$ cat src/rtl/pong_ball_engine.sv
`default_nettype none
// ============================================================================
// Module   : pong_ball_engine
// Brief    : Ball physics and rally controller for one side of the pong game.
//            Optional BALL_SPIN_EN adds a signed hit_offset spin input.
// Revision : 1.0 - initial release
// ============================================================================
module pong_ball_engine #(
  parameter int H_RES       = 640,
  parameter int V_RES       = 480,
  parameter int BALL_MARGIN = 20,
  parameter int X_STEP      = 10,
  parameter int GRAV_PERIOD = 4,
  parameter int BASE_PERIOD = 270000,
  parameter int PERIOD_W    = 20,
  parameter int MAX_SCORE   = 15
) (
  input  logic              clk_25MHZ,
  input  logic              reset,
  input  logic              rx_valid,
  output logic              rx_ready,
  input  logic [9:0]        rx_y,
  input  logic signed [7:0] rx_vy,
  input  logic [2:0]        rx_grav_phase,
  input  logic              rx_fast,
  input  logic              hit,
  input  logic [9:0]        hit_speed,
`ifdef BALL_SPIN_EN
  input  logic signed [3:0] hit_offset,
`endif
  input  logic              restart,
  output logic              tx_valid,
  input  logic              tx_ready,
  output logic [9:0]        tx_y,
  output logic signed [7:0] tx_vy,
  output logic [2:0]        tx_grav_phase,
  output logic              tx_fast,
  output logic [9:0]        ball_x,
  output logic [9:0]        ball_y,
  output logic signed [7:0] ball_vy,
  output logic              moving_right,
  output logic [7:0]        score,
  output logic              game_over,
  output logic [2:0]        state_o
);

  typedef enum logic [2:0] {
    S_IDLE     = 3'd0,
    S_INBOUND  = 3'd1,
    S_OUTBOUND = 3'd2,
    S_HANDOFF  = 3'd3,
    S_MISS     = 3'd4,
    S_OVER     = 3'd5
  } state_t;

  localparam logic [9:0]          c_margin    = 10'(BALL_MARGIN);
  localparam logic [9:0]          c_x_step    = 10'(X_STEP);
  localparam logic [9:0]          c_x_turn    = 10'(2 * X_STEP);
  localparam logic [9:0]          c_miss_x    = 10'(H_RES - BALL_MARGIN);
  localparam logic [9:0]          c_y_bottom  = 10'(V_RES - 1);
  localparam logic signed [10:0]  c_y_max     = 11'(V_RES - 1);
  localparam logic [2:0]          c_grav_last = 3'(GRAV_PERIOD - 1);
  localparam logic [3:0]          c_grav_mod  = 4'(GRAV_PERIOD);
  localparam logic [PERIOD_W-1:0] c_base      = PERIOD_W'(BASE_PERIOD);
  localparam logic [7:0]          c_max_score = 8'(MAX_SCORE);

  state_t              r_state;
  logic [9:0]          r_ball_x;
  logic [9:0]          r_ball_y;
  logic signed [7:0]   r_ball_vy;
  logic [PERIOD_W-1:0] r_period;
  logic [PERIOD_W-1:0] r_tick;
  logic [2:0]          r_grav;
  logic [7:0]          r_score;
  logic                r_game_over;
  logic                r_tx_fast;
  logic [2:0]          r_tx_grav_phase;

  logic                w_step_due;
  logic signed [10:0]  w_y_sum;
  logic signed [7:0]   w_vy_grav;
  logic [9:0]          w_y_next;
  logic signed [7:0]   w_vy_next;
  logic [2:0]          w_grav_next;
  logic [2:0]          w_grav_load;
  logic [PERIOD_W-1:0] w_hit_period;
  logic signed [7:0]   w_vy_hit;

  assign w_step_due  = (r_tick >= r_period);
  assign w_grav_load = 3'(({1'b0, rx_grav_phase}) % c_grav_mod);

  // Vertical update: gravity first, then wall clamp negates the result.
  always_comb begin
    w_y_sum     = {1'b0, r_ball_y} + {{3{r_ball_vy[7]}}, r_ball_vy};
    w_vy_grav   = r_ball_vy;
    w_grav_next = r_grav + 3'd1;
    if (r_grav == c_grav_last) begin
      w_grav_next = 3'd0;
      if (r_ball_vy != 8'sd127)
        w_vy_grav = r_ball_vy + 8'sd1;
    end
    w_y_next  = w_y_sum[9:0];
    w_vy_next = w_vy_grav;
    if (w_y_sum >= c_y_max || w_y_sum <= 11'sd0) begin
      w_y_next  = (w_y_sum >= c_y_max) ? c_y_bottom : 10'd0;
      w_vy_next = (w_vy_grav == -8'sd128) ? 8'sd127 : -w_vy_grav;
    end
  end

  // Speed tier from paddle speed, pure shifts of the base period.
  always_comb begin
    w_hit_period = c_base;
    if (hit_speed >= 10'd8)
      w_hit_period = c_base >> 3;
    else if (hit_speed >= 10'd4)
      w_hit_period = c_base >> 2;
    else if (hit_speed >= 10'd2)
      w_hit_period = c_base >> 1;
  end

`ifdef BALL_SPIN_EN
  logic signed [8:0] w_vy_spin;
  always_comb begin
    w_vy_spin = {r_ball_vy[7], r_ball_vy} + {{5{hit_offset[3]}}, hit_offset};
    if (w_vy_spin > 9'sd127)
      w_vy_hit = 8'sd127;
    else if (w_vy_spin < -9'sd127)
      w_vy_hit = -8'sd127;
    else
      w_vy_hit = w_vy_spin[7:0];
  end
`else
  assign w_vy_hit = r_ball_vy;
`endif

  always_ff @(posedge clk_25MHZ or posedge reset) begin
    if (reset) begin
      r_state         <= S_IDLE;
      r_ball_x        <= c_margin;
      r_ball_y        <= 10'd80;
      r_ball_vy       <= -8'sd3;
      r_period        <= c_base;
      r_tick          <= '0;
      r_grav          <= 3'd0;
      r_score         <= 8'd0;
      r_game_over     <= 1'b0;
      r_tx_fast       <= 1'b0;
      r_tx_grav_phase <= 3'd0;
    end else begin
      case (r_state)
        S_IDLE: begin
          if (rx_valid) begin
            r_ball_x  <= c_margin;
            r_ball_y  <= rx_y;
            r_ball_vy <= rx_vy;
            r_grav    <= w_grav_load;
            r_period  <= rx_fast ? (c_base >> 1) : c_base;
            r_tick    <= '0;
            r_state   <= S_INBOUND;
          end
        end
        S_INBOUND: begin
          if (hit) begin
            r_period  <= w_hit_period;
            r_tick    <= '0;
            r_ball_vy <= w_vy_hit;
            r_state   <= S_OUTBOUND;
          end else if (r_ball_x >= c_miss_x) begin
            r_game_over <= 1'b1;
            r_state     <= S_MISS;
          end else if (w_step_due) begin
            r_tick    <= '0;
            r_ball_x  <= r_ball_x + c_x_step;
            r_ball_y  <= w_y_next;
            r_ball_vy <= w_vy_next;
            r_grav    <= w_grav_next;
          end else begin
            r_tick <= r_tick + PERIOD_W'(1);
          end
        end
        S_OUTBOUND: begin
          if (w_step_due) begin
            r_tick    <= '0;
            r_ball_y  <= w_y_next;
            r_ball_vy <= w_vy_next;
            r_grav    <= w_grav_next;
            // Landing short of a full step means the ball has left our half.
            if (r_ball_x < c_x_turn) begin
              r_ball_x        <= 10'd0;
              r_score         <= r_score + 8'd1;
              r_tx_fast       <= (r_period < c_base);
              r_tx_grav_phase <= w_grav_next;
              r_state         <= S_HANDOFF;
            end else begin
              r_ball_x <= r_ball_x - c_x_step;
            end
          end else begin
            r_tick <= r_tick + PERIOD_W'(1);
          end
        end
        S_HANDOFF: begin
          if (tx_ready) begin
            if (r_score == c_max_score) begin
              r_game_over <= 1'b1;
              r_state     <= S_OVER;
            end else begin
              r_period <= c_base;
              r_state  <= S_IDLE;
            end
          end
        end
        S_MISS, S_OVER: begin
          if (restart) begin
            r_score     <= 8'd0;
            r_game_over <= 1'b0;
            r_state     <= S_IDLE;
          end
        end
        default: r_state <= S_IDLE;
      endcase
    end
  end

  assign rx_ready      = (r_state == S_IDLE);
  assign tx_valid      = (r_state == S_HANDOFF);
  assign moving_right  = (r_state == S_INBOUND);
  assign state_o       = r_state;
  assign ball_x        = r_ball_x;
  assign ball_y        = r_ball_y;
  assign ball_vy       = r_ball_vy;
  assign tx_y          = r_ball_y;
  assign tx_vy         = r_ball_vy;
  assign tx_grav_phase = r_tx_grav_phase;
  assign tx_fast       = r_tx_fast;
  assign score         = r_score;
  assign game_over     = r_game_over;

endmodule
`default_nettype wire
$ cat config.mk
export PLATFORM = asap7
export DESIGN_NAME = pong_ball_engine
export DESIGN_NICKNAME = d
export VERILOG_FILES = /design/src/rtl/pong_ball_engine.sv
export SDC_FILE = /design/constraint.sdc
export NUM_CORES = 1
export LEC_CHECK = 0
export ABC_AREA = 1
export BUFFER_PORTS_ARGS = -buffer_cell BUFx2_ASAP7_75t_R
export CAP_MARGIN = 5
export CORE_ASPECT_RATIO = 1.5
export CORE_MARGIN = 1
export CORE_UTILIZATION = 54
export CORNER = WC
export DETAILED_ROUTE_END_ITERATION = 6
export PLACE_DENSITY = 0.82
export SETUP_SLACK_MARGIN = 30.0
export SLEW_MARGIN = 20
export SYNTH_ARGS = -nofsm -noshare
export SYNTH_HDL_FRONTEND = slang
export SYNTH_SLANG_ARGS = --single-unit
$ cat constraint.sdc
# times in ps, capacitances in fF
create_clock -name clk_25MHZ -period 720 [get_ports clk_25MHZ]
set_input_delay 216 -clock clk_25MHZ [delete_from_list [all_inputs] [get_ports clk_25MHZ]]
set_output_delay 216 -clock clk_25MHZ [all_outputs]
set_load 10 [all_outputs]
==> impl_metrics.json, run 1 <==
{
  "end_kind": "primary output",
  "layout_common_cells": "BUFx2 (121), INVx1 (112), NAND2x1 (90)",
  "finalHoldViolCount": 0,
  "seq_area_um2": 29.6,
  "fin_nets": 999,
  "status": "finished, final reports clean",
  "initial_utilization": 0.552,
  "synth.distinct_cells": 44,
  "finClkSkew_ps": 7.82,
  "cts.sinks": 78,
  "ys_ff_latch": 78,
  "grt_pass1_vias": 6853,
  "numCtsBuffers": 9,
  "power_density_nw_per_um2": 9990,
  "fmax_ghz": 1.48,
  "ir_drop_v": 0.00823,
  "finalSetupTns_ps": 0,
  "grt_overflow": 0,
  "r2r-start": "ball_y[0]",
  "r2r_cells": 15,
  "hold_class": "reg2reg",
  "grtUsageTotal": 0.100,
  "crit_fanout": 8,
  "pwr-share-comb": 0.783,
  "avgSynthCellArea_um2": 0.123,
  "worst_pin_slew_ps": 182,
  "cts_htree_levels": 3,
  "core_area_um2": 178,
  "place_congestion": 0.536,
  "hpwl_um": 1560,
  "wl_per_cell_um": 1.79,
  "diodes": 0,
  "seqPwrFrac": 0.158,
  "cp-start-kind": "flip-flop",
  "clkTransAtPathRegs_ps": 40,
  "dp_cells": 1061,
  "leakage_nw": 1100,
  "switchingPower_mw": 0.654,
  "routed_via_density": 6.50,
  "dr.pass1.iters": 3,
  "slew_headroom": 0.431,
  "place_ws_ps": 37.4,
  "yosysWarnings": 1,
  "detail_route.iter0.violations": 59,
  "finalCriticalPeriod_ps": 675,
  "slew_viol_final": 0,
  "grt_pass1_wl_um": 3140,
  "die_area_um2": 241,
  "syn_area_um2": 98.0,
  "clockBufferDepth": 2,
  "finalPower_mw": 1.12,
  "timing.final.crit_share": 0.938,
  "worstSetupPathType": "reg2out",
  "n_fill_cell": 998,
  "rsz0062_at_grt": "no",
  "utilization": 0.630,
  "rrSetupSlack_ps": 62,
  "cts-root-buf": "BUFx4",
  "maxCapViolCount": 0,
  "syn2layout_area_growth_pct": 14.2,
  "internal-power_mw": 0.463,
  "setup_ws_ps": 44.8,
  "worstHoldStart": "score[2]",
  "startpoint": "state_o[2]",
  "m2Wirelength_um": 589,
  "reg2reg_to": "ball_vy[5]",
  "synthArstFlopShare": 1.00,
  "ys_seq_area_frac": 0.302,
  "crit_end": "moving_right",
  "syn_inst": 796,
  "numPortBuffers": 99,
  "routed_wl_um": 1940,
  "dr_total_vias": 7054,
  "multi_input_area_um2": 58.1,
  "cts_tree": "done",
  "detail-route-antenna-nets": 0,
  "final_common_cell": "BUFx2",
  "row_count": 60,
  "swShare": 0.585,
  "drive_above_1_share": 0.270,
  "clock_latency_ps": 96,
  "wl_m4_um": 164,
  "p_clk_frac": 0.059,
  "ios": 103,
  "ys.flop_type": "DFFASRHQNx1",
  "fin_cells": 1085,
  "cp.required_ps": 504,
  "route.detailed.drc": 0,
  "die_w_um": 13,
  "finalSetupViolCount": 0,
  "wl_m3_um": 1140,
  "grt_max_degree": 62,
  "die_h_um": 18.5,
  "crit_arrival_ps": 459
}
[metrics by stage]
step                      cell area (µm²)  hold WS (ps)
after global routing                  112          87.9
after floorplan                       101          80.6
after CTS                             111          84.4
after global placement                109          82.9
after detailed placement              109          84.9
final                                 112          84.3
[Yosys cell counts, types with 17 or more instances]
cell type | number | area share
INVx1 | 115 | 0.051
NAND2x1 | 90 | 0.080
OAI21x1 | 79 | 0.094
DFFASRHQNx1 | 78 | 0.30
NOR2x1 | 74 | 0.066
AO21x1 | 50 | 0.045
AOI21x1 | 41 | 0.049
BUFx2 | 34 | 0.025
AND3x1 | 27 | 0.024
AND2x2 | 25 | 0.022
XOR2x2 | 24 | 0.039
NAND3x1 | 17 | 0.028
[how the worst min path moves through the flow]
stage	to	cells past startpoint
floorplan	score[2]	1
global placement	score[2]	1
global route	score[2]	1
CTS	score[2]	1
detailed placement	score[2]	1
finish	score[2]	1
[cell type report]
type | count | area share
Clock inverter | 4 | 0.00313
Multi-Input combinational cell | 540 | 0.519
Tap cell | 120 | 0.0313
Timing Repair Buffer | 125 | 0.0862
Clock buffer | 12 | 0.0122
Sequential cell | 78 | 0.264
Inverter | 127 | 0.0528
Tie cell | 79 | 0.0309
[flip-flops by register name, summed over array words and instances (netlist names)]
name / flops
ball_x: 9
r_grav: 3
ball_vy: 8
game_over: 1
ball_y: 10
score: 8
r_period: 13
r_tick: 19
tx_grav_phase: 3
state_o: 3
tx_fast: 1
[worst max-delay path, cell delays in order (launching register included)]
cell         delay [ps]
DFFASRHQNx1         111
INVx3                38
NOR2x2               31
NAND2x2              39
INVx2                33
BUFx2                53
BUFx3                54
[per-layer routing]
metal  part of all wire  vias up  GRT usage
M5                0.024        0     0.0223
M2                 0.30     3888      0.192
M7                    0        -          0
M6                    0        0          0
M4                0.085       56     0.0273
M1                    -     2798          -
M3                 0.59      312      0.238
[power groups by stage]
stage / Combinational, mW / Clock [mW] / Sequential, mW
3_5_place_dp: 0.869 / 0 / 0.180
2_1_floorplan: 0.808 / 0 / 0.165
6_report: 0.875 / 0.0664 / 0.176
5_1_grt: 0.912 / 0.0695 / 0.179
4_1_cts: 0.871 / 0.0668 / 0.177
3_3_place_gp: 0.862 / 0 / 0.179
[logic make-up (layout without fill, tap and decap cells)]
logic type               Yosys count  in the layout  synth area share
XOR/XNOR                          40             40            0.0659
AO/OA/AOI/OAI                    213            213             0.241
flip-flops                        78             78             0.302
AND/OR/NAND/NOR                  281            281             0.277
buffers and inverters            176            268             0.105
adder cells (fa/ha/maj)            6              6           0.00878
other                              2             79          0.000892
[repair_timing]
item                       in CTS  in global routing
setup endpoints to repair       5                  6
pin swaps                       0                  2
gates cloned                    0                  0
hold endpoints to repair        0                  0
gates resized for setup         2                  0
setup buffers                   0                  6
hold buffers                    0                  0
Power figures use the tool's default switching activity.
==> run 2, diff against run 1 <==
==> constraint.sdc (replaced) <==
# times in ps, capacitances in fF
create_clock -name clk_25MHZ -period 720 [get_ports clk_25MHZ]
set_input_delay 72 -clock clk_25MHZ [delete_from_list [all_inputs] [get_ports clk_25MHZ]]
set_output_delay 72 -clock clk_25MHZ [all_outputs]
set_load 10 [all_outputs]
==> impl_metrics.json, run 2 (synthesis gave the netlist of run 1 again) <==
{
  "status": "finished, final reports clean",
  "cts-root-buf": "BUFx4",
  "numCtsBuffers": 9,
  "worstSetupPathType": "reg2reg",
  "fmax_ghz": 1.52,
  "clock_latency_ps": 95,
  "grtUsageTotal": 0.101,
  "wl_m3_um": 1140,
  "detail_route.iter0.violations": 79,
  "place_congestion": 0.518,
  "cp_slowest_cell": "DFFASRHQNx1",
  "grt_max_degree": 52,
  "die_h_um": 18.5,
  "rsz0062_at_grt": "no",
  "wl_m4_um": 165,
  "clkTransAtPathRegs_ps": 43,
  "final_common_cell": "BUFx2",
  "grt_pass1_vias": 6938,
  "route.detailed.drc": 0,
  "die_area_um2": 241,
  "finalPower_mw": 1.12,
  "finalSetupTns_ps": 0,
  "wl_per_cell_um": 1.80,
  "cts.sinks": 78,
  "die_w_um": 13,
  "row_count": 60,
  "r2r_cells": 15,
  "crit_end": "ball_vy[6]",
  "finClkSkew_ps": 7.80,
  "routed_via_density": 6.57,
  "finalCriticalPeriod_ps": 657,
  "rrSetupSlack_ps": 63,
  "cp.required_ps": 783,
  "place_ws_ps": 28.5,
  "largest_register": "r_tick",
  "power_density_nw_per_um2": 10000,
  "m2Wirelength_um": 602,
  "diodes": 0,
  "syn2layout_area_growth_pct": 14.0,
  "cp-start-kind": "flip-flop",
  "crit_fanout": 7,
  "r2r-start": "ball_y[0]",
  "end_kind": "flip-flop",
  "crit_arrival_ps": 719,
  "worst_pin_slew_ps": 212,
  "core_area_um2": 178,
  "initial_utilization": 0.552,
  "ir_drop_v": 0.00711,
  "clockBufferDepth": 2,
  "cts_htree_levels": 3,
  "drive_above_1_share": 0.270,
  "dr_total_vias": 7121,
  "finalSetupViolCount": 0,
  "reg2reg_to": "ball_vy[6]",
  "slew_viol_final": 0,
  "setup_ws_ps": 63.3,
  "startpoint": "ball_y[0]",
  "detail-route-antenna-nets": 0,
  "crit_path_cell_trace": "NOR2x2 > FAx1 > INVx1 > AOI211x1 > OAI21x1 > NAND2x1 > NAND2x1 > NOR2x2 > NAND2x2 > NOR2x1 > AOI21x1 > BUFx2 > NAND3x1 > AOI21x1 > OAI21x1",
  "largest_register_ffs": 19,
  "timing.final.crit_share": 0.912,
  "maxCapViolCount": 0,
  "leakage_nw": 1090,
  "layout_common_cells": "BUFx2 (119), INVx1 (112), NAND2x1 (90)",
  "slew_headroom": 0.337,
  "hpwl_um": 1560,
  "grt_overflow": 0,
  "max_stage_delay_ps": 125,
  "hold_class": "in2reg",
  "numPortBuffers": 99,
  "finalHoldViolCount": 0,
  "dr.pass1.iters": 2,
  "fin_nets": 998,
  "grt_pass1_wl_um": 3170,
  "cts_tree": "done",
  "ios": 103,
  "routed_wl_um": 1960
}
-- run 2: critical path, delay by kind of cell, from the launching register on --
family / cells / cell delay (ps)
buffers and inverters: 2 / 114
and+or+nand+nor: 7 / 176
AOI/OAI and AO/OA: 5 / 137
adders and majority gates: 1 / 69
DFF: 1 / 125
-- run 2: final cells by class --
cell class / count / area (µm²)
Sequential cell: 78 / 29.6
Tap cell: 120 / 3.50
Inverter: 127 / 5.90
Clock inverter: 6 / 0.729
Clock buffer: 10 / 1.12
Multi-Input combinational cell: 540 / 58.1
Timing Repair Buffer: 124 / 9.37
Tie cell: 79 / 3.46
Fill cell: 1003 / 65.8
-- run 2: what timing repair did --
action                                 CTS  global route
setup buffers                            0             2
hold buffers                             0             1
gates resized for setup                  1             0
pin swaps                                0             1
endpoints found under the hold margin    0             1
setup endpoints to repair                5             6
-- run 2: metrics by stage --
step / cells / instance area, µm² / hold slack (ps) / util
after global placement: 1063 / 109 / 83.5 / 0.616
after floorplan: 873 / 101 / 80.6 / -
after global routing: 1084 / 112 / 0.0683 / 0.629
after detailed placement: 1063 / 109 / 84.4 / 0.616
final: 1084 / 112 / 3.32 / 0.629
after CTS: 1079 / 111 / 1.90 / 0.626
-- run 2: per-layer routing --
| layer | share of wire | global-route usage | up-vias |
|---|---|---|---|
| M1 | - | - | 2796 |
| M2 | 0.31 | 0.193 | 3916 |
| M3 | 0.58 | 0.241 | 358 |
| M4 | 0.084 | 0.0238 | 51 |
| M5 | 0.027 | 0.0238 | 0 |
| M6 | 0 | 0 | 0 |
| M7 | 0 | 0 | - |
-- run 2: report_power, final --
| part | total (mW) | switching [mW] | internal, mW | leakage, nW |
|---|---|---|---|---|
| Combinational | 0.882 | 0.576 | 0.304 | 894 |
| Clock | 0.0648 | 0.0391 | 0.0257 | 27.4 |
| Sequential | 0.177 | 0.0427 | 0.134 | 167 |
-- run 2: worst min-delay path by stage --
stage,slack [ps],startpoint,cells past startpoint,to
detailed placement,84,score[2],1,score[2]
finish,3,rx_y[8],3,ball_y[8]
global route,0.07,rx_y[8],3,ball_y[8]
floorplan,81,score[2],1,score[2]
CTS,2,rx_y[9],2,ball_y[9]
global placement,83,score[2],1,score[2]
